### src/rtl/stego_pkg.sv
// Shared constants and controller state type for the LSB-steganography decode path.
// Each payload byte is rebuilt from the low bits of GROUP consecutive carrier bytes.
package stego_pkg;

    localparam int LSB_BITS  = 2;
    localparam int GROUP     = 4;
    localparam int BYTE_W    = LSB_BITS * GROUP;
    localparam int HDR_BYTES = 3;

    typedef enum logic [2:0] {
        ST_IDLE,
        ST_FETCH,
        ST_CAPT,
        ST_HDR,
        ST_EMIT,
        ST_DONE,
        ST_ERR
    } ctrl_state_t;

endpackage

### src/rtl/lsb_byte_assembler.sv
// Shifts LSB pairs from carrier bytes into a payload byte, MSB pair first.
// byte_done_o pulses on the load that completes a byte; acc_o then holds it from the next cycle.
module lsb_byte_assembler
    import stego_pkg::*;
(
    input  logic                clk,
    input  logic                rst_n,
    input  logic                clear_i,
    input  logic                load_i,
    input  logic [LSB_BITS-1:0] bits_i,
    output logic [BYTE_W-1:0]   acc_o,
    output logic                byte_done_o
);

    localparam int SUB_W = $clog2(GROUP);

    logic [BYTE_W-1:0] acc_q, acc_d;
    logic [SUB_W-1:0]  sub_q, sub_d;

    always_comb begin
        // NOTE: every variable gets a default first so no path can infer a latch.
        acc_d = acc_q;
        sub_d = sub_q;
        if (clear_i) begin
            acc_d = '0;
            sub_d = '0;
        end else if (load_i) begin
            acc_d = {acc_q[BYTE_W-LSB_BITS-1:0], bits_i};
            sub_d = sub_q + SUB_W'(1);
        end
    end

    // NOTE: state registers use non-blocking assignments so all flops update together.
    always_ff @(posedge clk) begin
        if (!rst_n) begin
            acc_q <= '0;
            sub_q <= '0;
        end else begin
            acc_q <= acc_d;
            sub_q <= sub_d;
        end
    end

    assign acc_o       = acc_q;
    assign byte_done_o = load_i && !clear_i && (sub_q == SUB_W'(GROUP - 1));

endmodule

### src/rtl/stego_decode_ctrl.sv
// Decode sequencer: fetches carrier bytes, collects the big-endian length header,
// checks the carrier is long enough, then streams payload bytes over valid/ready.
module stego_decode_ctrl
    import stego_pkg::*;
#(
    parameter int ADDR_W = 20,
    parameter int N_HDR  = HDR_BYTES
) (
    input  logic                 clk,
    input  logic                 rst_n,
    input  logic                 start,
    input  logic [ADDR_W-1:0]    carrier_len,
    output logic                 mem_rd_en,
    output logic [ADDR_W-1:0]    mem_addr,
    input  logic [7:0]           mem_rd_data,
    output logic                 out_valid,
    output logic [7:0]           out_data,
    input  logic                 out_ready,
    output logic                 busy,
    output logic                 done,
    output logic                 err,
    output logic [8*N_HDR-1:0]   payload_len
);

    localparam int LEN_W  = 8 * N_HDR;
    localparam int CNT_W  = LEN_W - 3;
    localparam int NEED_W = LEN_W + 2;
    localparam int IDX_W  = $clog2(N_HDR + 1);
    localparam logic [IDX_W-1:0] HDR_LAST = IDX_W'(N_HDR - 1);

    ctrl_state_t       state_q, state_d;
    logic [ADDR_W-1:0] rd_ptr_q, rd_ptr_d;
    logic [ADDR_W-1:0] clen_q, clen_d;
    logic [IDX_W-1:0]  idx_q, idx_d;
    logic [CNT_W-1:0]  emitted_q, emitted_d;
    logic [LEN_W-1:0]  plen_q, plen_d;
    logic [CNT_W-1:0]  n_bytes;
    logic [NEED_W-1:0] need;
    logic              asm_load, asm_clear, byte_done;
    logic [7:0]        acc;
    logic              unused_rd_bits;

    // Only the low carrier bits carry payload.
    assign unused_rd_bits = ^mem_rd_data[7:LSB_BITS];

    lsb_byte_assembler u_asm (
        .clk         (clk),
        .rst_n       (rst_n),
        .clear_i     (asm_clear),
        .load_i      (asm_load),
        .bits_i      (mem_rd_data[LSB_BITS-1:0]),
        .acc_o       (acc),
        .byte_done_o (byte_done)
    );

    always_comb begin
        state_d   = state_q;
        rd_ptr_d  = rd_ptr_q;
        clen_d    = clen_q;
        idx_d     = idx_q;
        emitted_d = emitted_q;
        plen_d    = plen_q;
        asm_load  = 1'b0;
        asm_clear = 1'b0;
        n_bytes   = plen_q[LEN_W-1:3];
        need      = '0;
        unique case (state_q)
            ST_IDLE, ST_DONE, ST_ERR: begin
                if (start) begin
                    state_d   = ST_FETCH;
                    rd_ptr_d  = '0;
                    clen_d    = carrier_len;
                    idx_d     = '0;
                    emitted_d = '0;
                    plen_d    = '0;
                    asm_clear = 1'b1;
                end
            end
            ST_FETCH: state_d = (rd_ptr_q == clen_q) ? ST_ERR : ST_CAPT;
            ST_CAPT: begin
                asm_load = 1'b1;
                rd_ptr_d = rd_ptr_q + ADDR_W'(1);
                if (byte_done) state_d = (idx_q <= HDR_LAST) ? ST_HDR : ST_EMIT;
                else           state_d = ST_FETCH;
            end
            ST_HDR: begin
                for (int i = 0; i < N_HDR; i++) begin
                    if (idx_q == IDX_W'(i)) plen_d[LEN_W-1-8*i -: 8] = acc;
                end
                idx_d   = idx_q + IDX_W'(1);
                n_bytes = plen_d[LEN_W-1:3];
                need    = (NEED_W'(n_bytes) + NEED_W'(N_HDR)) << 2;
                state_d = ST_FETCH;
                // Reject an oversized header before any payload byte goes out.
                if (idx_q == HDR_LAST) begin
                    if (n_bytes == '0)              state_d = ST_DONE;
                    else if (need > NEED_W'(clen_q)) state_d = ST_ERR;
                end
            end
            ST_EMIT: begin
                if (out_ready) begin
                    emitted_d = emitted_q + CNT_W'(1);
                    state_d   = (emitted_d == n_bytes) ? ST_DONE : ST_FETCH;
                end
            end
            default: state_d = ST_IDLE;
        endcase
    end

    always_ff @(posedge clk) begin
        if (!rst_n) begin
            state_q   <= ST_IDLE;
            rd_ptr_q  <= '0;
            clen_q    <= '0;
            idx_q     <= '0;
            emitted_q <= '0;
            plen_q    <= '0;
        end else begin
            state_q   <= state_d;
            rd_ptr_q  <= rd_ptr_d;
            clen_q    <= clen_d;
            idx_q     <= idx_d;
            emitted_q <= emitted_d;
            plen_q    <= plen_d;
        end
    end

    assign mem_rd_en   = (state_q == ST_FETCH) && (rd_ptr_q != clen_q);
    assign mem_addr    = mem_rd_en ? rd_ptr_q : '0;
    assign out_valid   = (state_q == ST_EMIT);
    assign out_data    = acc;
    assign busy        = (state_q == ST_FETCH) || (state_q == ST_CAPT) ||
                         (state_q == ST_HDR)   || (state_q == ST_EMIT);
    assign done        = (state_q == ST_DONE);
    assign err         = (state_q == ST_ERR);
    assign payload_len = plen_q;

endmodule

### config.mk
export PLATFORM = ihp-sg13g2
export DESIGN_NAME = stego_decode_ctrl
export DESIGN_NICKNAME = d
export VERILOG_FILES = /design/src/rtl/stego_pkg.sv /design/src/rtl/lsb_byte_assembler.sv /design/src/rtl/stego_decode_ctrl.sv
export SDC_FILE = /design/constraint.sdc
export NUM_CORES = 1
export LEC_CHECK = 0
export ABC_AREA = 1
export BUFFER_PORTS_ARGS = -buffer_cell sg13g2_buf_2
export CAP_MARGIN = 20
export CORE_MARGIN = 24
export CORE_UTILIZATION = 53
export DETAILED_ROUTE_END_ITERATION = 8
export PLACE_DENSITY = 0.78
export REMOVE_ABC_BUFFERS = 1
export SETUP_SLACK_MARGIN = 0.5
export SLEW_MARGIN = 20
export SYNTH_ARGS = -nofsm -noshare
export SYNTH_HDL_FRONTEND = slang
export SYNTH_SLANG_ARGS = --single-unit
### constraint.sdc
create_clock -name clk -period 2.2 [get_ports clk]
set_input_delay 0.22 -clock clk [delete_from_list [all_inputs] [get_ports clk]]
set_output_delay 0.22 -clock clk [all_outputs]
set_load 0.05 [all_outputs]
==> results_tabular.tex, run 1 <==
\begin{tabular}{lr}
\hline
Metric & Value \\
\hline
\multicolumn{2}{l}{\textbf{Hold path}} \\
Cells on Worst Hold Path & 3 \\
Critical hold path startpoint & carrier\_len[1] \\
Hold/Removal Path Class & input port to flop \\
Sink of the worst hold path & clen\_q[1] \\
\multicolumn{2}{l}{\textbf{STA}} \\
Pins over their fanout limit & 1 \\
Final worst-path cycle share & 1.11 \\
Setup violation total in the final timing report & 4 \\
Slew margin rel. & 0.866 \\
Final setup skew & 0.00669 ns \\
Number of pins exceeding their max-slew limit in the final report & 0 \\
RSZ-0062 raised after global routing & yes \\
Hold Violations, Final & 0 \\
Post-route worst hold slack & 0.0834 ns \\
Post-layout min period & 2.43 ns \\
Smallest setup slack after layout & -0.233 ns \\
Max Clock Freq & 0.411 GHz \\
Worst-margin pin slew & 0.335 ns \\
\multicolumn{2}{l}{\textbf{Floorplan}} \\
I/O pin total & 89 \\
Num rows & 38 \\
Horizontal extent of the die & 195 um \\
Die Outline Area & 38,100 um2 \\
Vertical die dimension & 195 um \\
Effective utilization at floorplan & 0.544 \\
TAP cells & 0 \\
Placeable core region & 21,100 um2 \\
\multicolumn{2}{l}{\textbf{Worst setup path}} \\
Worst R2R End & payload\_len[6] \\
Endpoint class of the critical path & flop \\
CP Launch Type & flop \\
FF-to-FF path depth & 32 \\
Data arrival, critical path & 2.61 ns \\
Origin of the critical flop-to-flop path & idx\_q[0] \\
Top cell by count, worst path & sg13g2\_buf\_1 \\
Max stage delay on crit path & 0.19 ns \\
Crit-path max FO & 3 \\
Slack of the worst reg-to-reg path & -0.23 ns \\
Highest-delay cell along the critical path & sg13g2\_dfrbpq\_2 \\
Data required time at the worst endpoint & 2.38 ns \\
Worst setup path category & flop to flop \\
\multicolumn{2}{l}{\textbf{CTS}} \\
Maximum level of the CTS H-tree & 4 \\
CTS tree & done \\
Number of buffers inserted for hold repair after clock tree synthesis & 0 \\
Clock slew at reported path FFs & 0.03 ns \\
Root buffer cell & sg13g2\_buf\_8 \\
Max Buffers Root-to-Sink & 2 \\
Source-to-sink clock delay at the later pin of the worst-skew pair & 0.30 ns \\
TritonCTS Buffers & 17 \\
Total number of clock tree sinks & 100 \\
\multicolumn{2}{l}{\textbf{Status}} \\
Failing checks & fanout limit, setup timing \\
Outcome & complete, but fails checks \\
\multicolumn{2}{l}{\textbf{Place}} \\
Half-perimeter wire length after detailed placement & 20,300 um \\
PortBufs & 82 \\
Post-Place Setup Slack & -0.206 ns \\
Gp weighted congestion & 0.510 \\
Placement Cell Area & 13,800 um2 \\
\multicolumn{2}{l}{\textbf{Detailed routing}} \\
Detail Route Antenna Nets & 0 \\
DR iter-0 viols & 599 \\
Vias post-DR & 7,162 \\
Routed wire length per instance & 22.2 um \\
Via-per-instance ratio & 5.53 \\
DR DRC count & 0 \\
Routed wire length & 28,700 um \\
Drt pass-1 iters & 5 \\
\multicolumn{2}{l}{\textbf{Yosys}} \\
XOR/XNOR Fraction of Synth Area & 0.0708 \\
Total of flip-flops plus latches after synthesis & 100 \\
Seq/Total Area, Yosys & 0.427 \\
Cell type contributing the most total cell area after synthesis & sg13g2\_dfrbpq\_1 \\
Synth Area per Inst & 13.3 um2 \\
Synth top area cells & sg13g2\_dfrbpq\_1 43\%, sg13g2\_nand2\_1 11\%, sg13g2\_nor2\_1 6.8\%, sg13g2\_a21oi\_1 5.4\%, sg13g2\_inv\_1 4.9\% \\
Simple logic cell fraction of the synthesized area & 0.271 \\
Portion of netlist area occupied by mux cells & 0 \\
Cell variety after synth & 31 \\
Post-synthesis instance area & 11,500 um2 \\
Area fraction in compound gates after synthesis & 0.153 \\
Syn. warnings & 1 \\
Proportion of netlist area held by the largest area contributor & 0.427 \\
Synthesized netlist cell count & 864 \\
Dominant combinational cell family by area after synthesis & simple AND/OR/NAND/NOR gates \\
\multicolumn{2}{l}{\textbf{Finish}} \\
Commonest non-fill, non-tap cell in the layout & sg13g2\_buf\_1 \\
Count of fill cells added during filler insertion & 938 \\
Nets & 1,317 \\
Fraction of layout instances using a drive strength above 1 & 0.208 \\
Commonest cells after routing, fill and taps aside & 222 x sg13g2\_buf\_1, 153 x sg13g2\_nand2\_1, 100 x sg13g2\_tiehi \\
Synth-to-layout area growth & 41.3\% \\
Antenna Diode Count & 0 \\
Non-Filler Cell Area, Final & 16,200 um2 \\
\multicolumn{2}{l}{\textbf{Flow run}} \\
Maxcap violations & 0 \\
\multicolumn{2}{l}{\textbf{Pwr}} \\
Proportion of power drawn by flip-flops and latches & 0.447 \\
Switching share of power & 0.293 \\
Static Leakage & 412 nW \\
PwrDens & 387 nW/um2 \\
Total chip power & 0.00627 W \\
IR Drop Worst-Case VDD & 0.00924 V \\
Part of the total power dissipated in the clock network & 0.269 \\
Internal power consumption & 0.00443 W \\
Logic pwr share & 0.284 \\
Power spent charging and discharging nets & 0.00184 W \\
\multicolumn{2}{l}{\textbf{GRT}} \\
Global-route wire length before repair & 44,100 um \\
Maximum number of pins on one net before global-route repair & 17 \\
Overall Global Routing Usage & 0.0990 \\
Global-route congestion overflow total & 0 \\
Antenna violations before repair & 0 \\
Via count of the first global-routing pass & 6,846 \\
\hline
\end{tabular}
[repair_timing]
item,in CTS,in global routing
pin swaps,34,35
endpoints found under the setup margin,40,98
setup buffers,74,22
gates resized for setup,148,47
[routing by layer]
metal | up-vias | track usage | part of all wire | wire length (um)
Metal5 | - | 0 | 0.0021 | 60
Metal4 | 5 | 0.00391 | 0.067 | 1940
Metal3 | 307 | 0.138 | 0.38 | 11000
Metal2 | 3185 | 0.270 | 0.55 | 15700
Metal1 | 3665 | - | - | -
[critical path: cells and delay by family, from the launching register on]
family | cells | cell delay [ns]
buffers and inverters | 28 | 1.75
DFF | 1 | 0.19
AOI/OAI and AO/OA | 2 | 0.21
and+or+nand+nor | 2 | 0.13
[cell type report]
type                       instances  area (um2)  share of cell area
multi-input combinational        620        6060               0.374
sequential                       100        4910               0.303
timing repair buffer             339        3070               0.189
clock buffer                      17         749              0.0462
tie                              100         726              0.0448
inverter                         107         630              0.0388
clock inverter                    12        65.3             0.00403
[power by group through the flow]
stage	combinational, W	sequential, W	clock, W
after floorplan	0.000948	0.00281	0
after CTS	0.00168	0.00280	0.00170
after detailed placement	0.00149	0.00282	0
after global placement	0.00146	0.00282	0
final	0.00178	0.00280	0.00169
after global routing	0.00196	0.00282	0.00177
[synth_stat cells, drive strengths merged]
library cell	instances
a22oi	38
nand2	184
and2	1
nor2b	13
and3	3
xnor2	33
nand3	37
inv	107
dfrbpq	100
nand4	12
nor4	7
a21oi	71
nor2	110
tiehi	1
nand2b	5
buf	36
a221oi	14
a21o	4
o21ai	47
nor3	18
xor2	23
[metrics by stage]
| step | setup TNS [ns] | utilization | instances |
|---|---|---|---|
| after floorplan | -0.316 | - | 927 |
| after global placement | -0.228 | 0.655 | 1170 |
| after detailed placement | -0.465 | 0.655 | 1170 |
| after CTS | -0.240 | 0.754 | 1273 |
| after global routing | -2.27 | 0.768 | 1295 |
| final | -0.732 | 0.768 | 1295 |
[sequential cells by signal (all words and copies together) (netlist names)]
register     cells
clen_q          20
emitted_q       21
idx_q            2
payload_len     24
rd_ptr_q        20
state_q          3
u_asm.acc_o      8
u_asm.sub_q      2
[worst max-delay path by stage]
stage	start	end	slack [ns]	depth (start not counted)
6_report	idx_q[0]	payload_len[6]	-0.23	32
5_1_grt	idx_q[0]	payload_len[6]	-0.40	32
4_1_cts	idx_q[0]	state_q[1]	-0.08	19
3_5_place_dp	emitted_q[2]	state_q[2]	-0.21	22
3_3_place_gp	emitted_q[2]	state_q[2]	-0.10	22
2_1_floorplan	emitted_q[0]	state_q[2]	-0.13	22
[kinds of logic after synthesis]
group                  after synthesis
AO/OA/AOI/OAI                      174
flip-flops                         100
XOR/XNOR                            56
buffers and inverters              143
AND/OR/NAND/NOR                    390
other                                1
Note: power is estimated with default switching activity, not from simulation.
==> run 2: changes to the inputs <==
- GPL_TIMING_DRIVEN: default -> 0
- SKIP_CTS_REPAIR_TIMING: default -> 1
==> run 2 against run 1 <==
Register-to-register slack got worse by 0.13 ns; combinational power rose by 3%; core utilization fell by 4.3 points; cell count fell by 9.6%; clock skew fell by 0.0030 ns; cell area fell by 5.6%; die area did not move; the flow still finishes with violations (fanout limit, setup timing); via count fell by 5.9%.
==> results_tabular.tex, run 2 (synthesis gave the netlist of run 1 again) <==
\begin{tabular}{lr}
\hline
Metric & Value \\
\hline
\multicolumn{2}{l}{\textbf{Status}} \\
Outcome & complete, but fails checks \\
Failing checks & fanout limit, setup timing \\
\multicolumn{2}{l}{\textbf{CTS}} \\
Root buffer cell & sg13g2\_buf\_8 \\
CTS tree & done \\
Clock slew at reported path FFs & 0.03 ns \\
TritonCTS Buffers & 17 \\
Maximum level of the CTS H-tree & 4 \\
Source-to-sink clock delay at the later pin of the worst-skew pair & 0.30 ns \\
Max Buffers Root-to-Sink & 2 \\
Total number of clock tree sinks & 100 \\
\multicolumn{2}{l}{\textbf{GRT}} \\
Overall Global Routing Usage & 0.0893 \\
Global-route wire length before repair & 39,600 um \\
Global-route congestion overflow total & 0 \\
Maximum number of pins on one net before global-route repair & 17 \\
Via count of the first global-routing pass & 5,970 \\
Antenna violations before repair & 0 \\
\multicolumn{2}{l}{\textbf{Detailed routing}} \\
WL Metal2 & 15,700 um \\
Metal3 wire length & 11,100 um \\
DR iter-0 viols & 497 \\
Metal4 routed wirelength & 1960 um \\
Vias post-DR & 6,736 \\
Routed wire length & 28,800 um \\
Detail Route Antenna Nets & 0 \\
Drt pass-1 iters & 7 \\
DR DRC count & 0 \\
Via-per-instance ratio & 5.75 \\
Routed wire length per instance & 24.6 um \\
Top metal layer carrying routed signals & Metal5 \\
\multicolumn{2}{l}{\textbf{STA}} \\
Setup violation total in the final timing report & 8 \\
Worst-margin pin slew & 0.262 ns \\
Final worst-path cycle share & 1.16 \\
Setup TNS & -1.82 ns \\
Pins over their fanout limit & 1 \\
Post-layout min period & 2.56 ns \\
Number of pins exceeding their max-slew limit in the final report & 0 \\
Max Clock Freq & 0.391 GHz \\
Hold Violations, Final & 0 \\
Final setup skew & 0.00368 ns \\
RSZ-0062 raised after global routing & yes \\
Slew margin rel. & 0.895 \\
Post-route worst hold slack & 0.0792 ns \\
Smallest setup slack after layout & -0.359 ns \\
\multicolumn{2}{l}{\textbf{Finish}} \\
Count of fill cells added during filler insertion & 988 \\
Commonest cells after routing, fill and taps aside & 164 x sg13g2\_nand2\_1, 112 x sg13g2\_buf\_1, 100 x sg13g2\_tiehi \\
Synth-to-layout area growth & 33.4\% \\
Fin util & 0.725 \\
Fraction of layout instances using a drive strength above 1 & 0.202 \\
Nets & 1,193 \\
Number of flip-flops in the largest register & 24 \\
Antenna Diode Count & 0 \\
Commonest non-fill, non-tap cell in the layout & sg13g2\_nand2\_1 \\
\multicolumn{2}{l}{\textbf{Floorplan}} \\
Num rows & 38 \\
Vertical die dimension & 195 um \\
Horizontal extent of the die & 195 um \\
Placeable core region & 21,100 um2 \\
Die Outline Area & 38,100 um2 \\
Effective utilization at floorplan & 0.544 \\
TAP cells & 0 \\
I/O pin total & 89 \\
\multicolumn{2}{l}{\textbf{Place}} \\
PortBufs & 82 \\
Half-perimeter wire length after detailed placement & 20,700 um \\
Gp weighted congestion & 0.506 \\
\multicolumn{2}{l}{\textbf{Worst setup path}} \\
Category of cells accounting for the largest share of critical-path delay & simple AND/OR/NAND/NOR gates \\
Data required time at the worst endpoint & 2.38 ns \\
Top cell by count, worst path & sg13g2\_nand2\_2 \\
Critical path cell sequence & inv\_4 > nand2\_2 > o21ai\_1 > buf\_1 > nand4\_1 > buf\_2 > nor3\_2 > nand4\_1 > buf\_2 > nor3\_2 > nand3\_1 > nand2b\_2 > xnor2\_1 > a22oi\_1 > nand2\_1 > nand2\_1 > nand2\_2 > nand2\_2 > nand3\_1 > a21oi\_2 \\
Worst setup path category & flop to flop \\
Crit-path max FO & 4 \\
Total buffers and inverters traversed by the critical path & 4 \\
Slack of the worst reg-to-reg path & -0.36 ns \\
CP Launch Type & flop \\
Highest-delay cell along the critical path & sg13g2\_o21ai\_1 \\
Data arrival, critical path & 2.73 ns \\
Endpoint class of the critical path & flop \\
Max stage delay on crit path & 0.24 ns \\
\multicolumn{2}{l}{\textbf{Pwr}} \\
Static Leakage & 459 nW \\
Total chip power & 0.00634 W \\
PwrDens & 414 nW/um2 \\
IR Drop Worst-Case VDD & 0.00571 V \\
\multicolumn{2}{l}{\textbf{Hold path}} \\
Hold/Removal Path Class & input port to flop \\
\multicolumn{2}{l}{\textbf{Flow run}} \\
Maxcap violations & 0 \\
\hline
\end{tabular}
## run 2: cell count changes in the layout (fill, tap and decap cells not counted), sizes merged
cell and change:
buf -124
## run 2: metal layers
metal   track usage  up-vias
Metal2        0.234     3003
Metal3        0.133      311
Metal1            -     3418
Metal4      0.00207        4
Metal5            0        -
## run 2: worst register-to-register path, delay by kind of cell, from the launching register on
kind            cells  stage delay, ns
buf+inv             4            0.40
simple gates       12            1.21
xor+xnor            1            0.14
compound gates      3            0.47
flops               1            0.21
## run 2: worst paths after layout
kind / from / endpoint / cells past startpoint
worst max-delay path: idx_q[0] / state_q[1] / 20
worst min-delay path: carrier_len[1] / clen_q[1] / 3
worst max register to register: idx_q[0] / state_q[1] / 20
worst min register to register: u_asm.sub_q[1] / u_asm.sub_q[1] / 2
## run 2: cell type report
type,instances,area [um2],share of cell area
Inverter,107,628,0.0410
Clock inverter,12,65.3,0.00427
Timing Repair Buffer,215,2260,0.148
Sequential cell,100,4920,0.321
Multi-Input combinational cell,620,5960,0.389
Tie cell,100,726,0.0474
Clock buffer,17,749,0.0490
## run 2: stage by stage
step,area [um2],std cells,setup WS (ns)
2_1_floorplan,11900,927,-0.129
3_3_place_gp,12600,1009,-0.998
3_5_place_dp,13000,1066,-0.609
4_1_cts,13900,1095,-0.650
5_1_grt,15300,1171,-0.527
6_report,15300,1171,-0.359
## run 2: power by group
| part | switching (W) | internal, W |
|---|---|---|
| Clock | 0.000590 | 0.00111 |
| Sequential | 0.000113 | 0.00271 |
| Combinational | 0.00115 | 0.000673 |
| Total | 0.00186 | 0.00448 |
==> run 3: changes to the inputs <==
- CORE_UTILIZATION: 53 -> 57
- PLACE_DENSITY: 0.78 -> 0.8
- clock period: 2.2 -> 2.5 ns (I/O delays scaled with it)
==> run 3 against run 2 <==
Worst hold slack improved by 0.039 ns; cell count is 3.2% lower; the flow still finishes with violations (fanout limit, setup timing); worst setup slack better by 0.30 ns; total power is 14% lower.
==> results_tabular.tex, run 3 (synthesis gave the netlist of run 1 again) <==
\begin{tabular}{lr}
\hline
Metric & Value \\
\hline
\multicolumn{2}{l}{\textbf{CTS}} \\
TritonCTS Buffers & 17 \\
Max Buffers Root-to-Sink & 2 \\
Clock slew at reported path FFs & 0.03 ns \\
Source-to-sink clock delay at the later pin of the worst-skew pair & 0.30 ns \\
Root buffer cell & sg13g2\_buf\_8 \\
Maximum level of the CTS H-tree & 4 \\
CTS tree & done \\
Total number of clock tree sinks & 100 \\
\multicolumn{2}{l}{\textbf{Floorplan}} \\
Effective utilization at floorplan & 0.596 \\
TAP cells & 0 \\
I/O pin total & 89 \\
Die Outline Area & 36,100 um2 \\
Num rows & 36 \\
Horizontal extent of the die & 190 um \\
Placeable core region & 19,300 um2 \\
Vertical die dimension & 190 um \\
\multicolumn{2}{l}{\textbf{STA}} \\
Number of pins exceeding their max-slew limit in the final report & 0 \\
Post-layout min period & 2.56 ns \\
Slew margin rel. & 0.895 \\
Final worst-path cycle share & 1.02 \\
Smallest setup slack after layout & -0.0552 ns \\
Setup violation total in the final timing report & 3 \\
Worst-margin pin slew & 0.263 ns \\
Final setup skew & 0.00687 ns \\
Setup TNS & -0.134 ns \\
Max Clock Freq & 0.391 GHz \\
Pins over their fanout limit & 1 \\
RSZ-0062 raised after global routing & yes \\
Hold Violations, Final & 0 \\
\multicolumn{2}{l}{\textbf{Finish}} \\
Number of flip-flops in the largest register & 24 \\
Commonest non-fill, non-tap cell in the layout & sg13g2\_nand2\_1 \\
Number of standard cells in the final layout excluding fillers & 1,133 \\
Nets & 1,155 \\
Antenna Diode Count & 0 \\
Synth-to-layout area growth & 28.4\% \\
Fraction of layout instances using a drive strength above 1 & 0.199 \\
Commonest cells after routing, fill and taps aside & 163 x sg13g2\_nand2\_1, 100 x sg13g2\_tiehi, 99 x sg13g2\_inv\_1 \\
\multicolumn{2}{l}{\textbf{Detailed routing}} \\
DR DRC count & 0 \\
Via-per-instance ratio & 5.81 \\
Drt pass-1 iters & 4 \\
Routed wire length & 27,200 um \\
Vias post-DR & 6,586 \\
DR iter-0 viols & 383 \\
Detail Route Antenna Nets & 0 \\
Routed wire length per instance & 24.0 um \\
\multicolumn{2}{l}{\textbf{GRT}} \\
Global-route wire length before repair & 39,800 um \\
Maximum number of pins on one net before global-route repair & 17 \\
Antenna violations before repair & 0 \\
Global-route congestion overflow total & 0 \\
Via count of the first global-routing pass & 6,169 \\
Overall Global Routing Usage & 0.0952 \\
\multicolumn{2}{l}{\textbf{Worst setup path}} \\
Crit-path max FO & 7 \\
Top cell by count, worst path & sg13g2\_nand2\_2 \\
Endpoint class of the critical path & flop \\
CP Launch Type & flop \\
Highest-delay cell along the critical path & sg13g2\_nand4\_1 \\
Data required time at the worst endpoint & 2.67 ns \\
Critical path cell sequence & inv\_4 > nand2\_2 > buf\_8 > o21ai\_1 > nand4\_1 > nor3\_2 > nand4\_1 > buf\_2 > nor3\_2 > nand3\_1 > nand2b\_2 > xnor2\_1 > a22oi\_1 > nand2\_1 > nand2\_2 > nand2\_2 > nand2\_2 > nand3\_1 > a21oi\_1 \\
Data arrival, critical path & 2.73 ns \\
Worst setup path category & flop to flop \\
Max stage delay on crit path & 0.21 ns \\
\multicolumn{2}{l}{\textbf{Status}} \\
Outcome & complete, but fails checks \\
Failing checks & fanout limit, setup timing \\
\multicolumn{2}{l}{\textbf{Place}} \\
Gp weighted congestion & 0.518 \\
Placed insts & 1,064 \\
PortBufs & 82 \\
Half-perimeter wire length after detailed placement & 20,600 um \\
\multicolumn{2}{l}{\textbf{Pwr}} \\
Static Leakage & 366 nW \\
Total chip power & 0.00548 W \\
PwrDens & 372 nW/um2 \\
IR Drop Worst-Case VDD & 0.00857 V \\
\multicolumn{2}{l}{\textbf{Hold path}} \\
Hold/Removal Path Class & input port to flop \\
\multicolumn{2}{l}{\textbf{Flow run}} \\
Maxcap violations & 0 \\
\hline
\end{tabular}
## run 3: cell types whose count changed in the layout (fill, tap and decap cells not counted), sizes merged
cell | previous run | this run
buf | 232 | 194
## run 3: final timing paths
kind / from / end / slack (ns) / cells after the start
worst max register to register: idx_q[0] / state_q[1] / -0.06 / 19
worst min register to register: payload_len[2] / payload_len[2] / 0.31 / 2
worst min-delay path: carrier_len[19] / clen_q[19] / 0.12 / 3
worst max-delay path: idx_q[0] / state_q[1] / -0.06 / 19
## run 3: layout make-up
type | instances | area, um2
Fill cell | 897 | 4540
Clock buffer | 17 | 749
Multi-Input combinational cell | 620 | 5910
Inverter | 107 | 630
Timing Repair Buffer | 177 | 1730
Tie cell | 100 | 726
Clock inverter | 12 | 65.3
Sequential cell | 100 | 4920
## run 3: per-layer routing
metal / routed length [um] / up-vias / GRT usage
Metal1: - / 3349 / -
Metal2: 14000 / 2981 / 0.236
Metal3: 11500 / 249 / 0.151
Metal4: 1570 / 7 / 0.00357
Metal5: 49 / - / 0
## run 3: worst max-delay path: cells and delay by family, from the launching register on
| family | cells | cell delay, ns |
|---|---|---|
| AOI/OAI and AO/OA | 3 | 0.40 |
| DFF | 1 | 0.20 |
| and+or+nand+nor | 12 | 1.40 |
| buffers and inverters | 3 | 0.26 |
| xor gates and xnor gates | 1 | 0.15 |
## run 3: power by group
group	switching, W	internal (W)
logic	0.00100	0.000511
clock network	0.000509	0.000972
registers	0.000105	0.00238
## run 3: through the flow
stage          setup WS [ns]   util  area [um2]  hold slack, ns
5_1_grt               -0.181  0.765       14700          0.0932
2_1_floorplan          0.171      -       11900           0.281
4_1_cts               -0.448  0.719       13800           0.103
3_3_place_gp          -0.792  0.656       12600           0.290
6_report             -0.0552  0.765       14700           0.118
3_5_place_dp          -0.433  0.676       13000           0.300
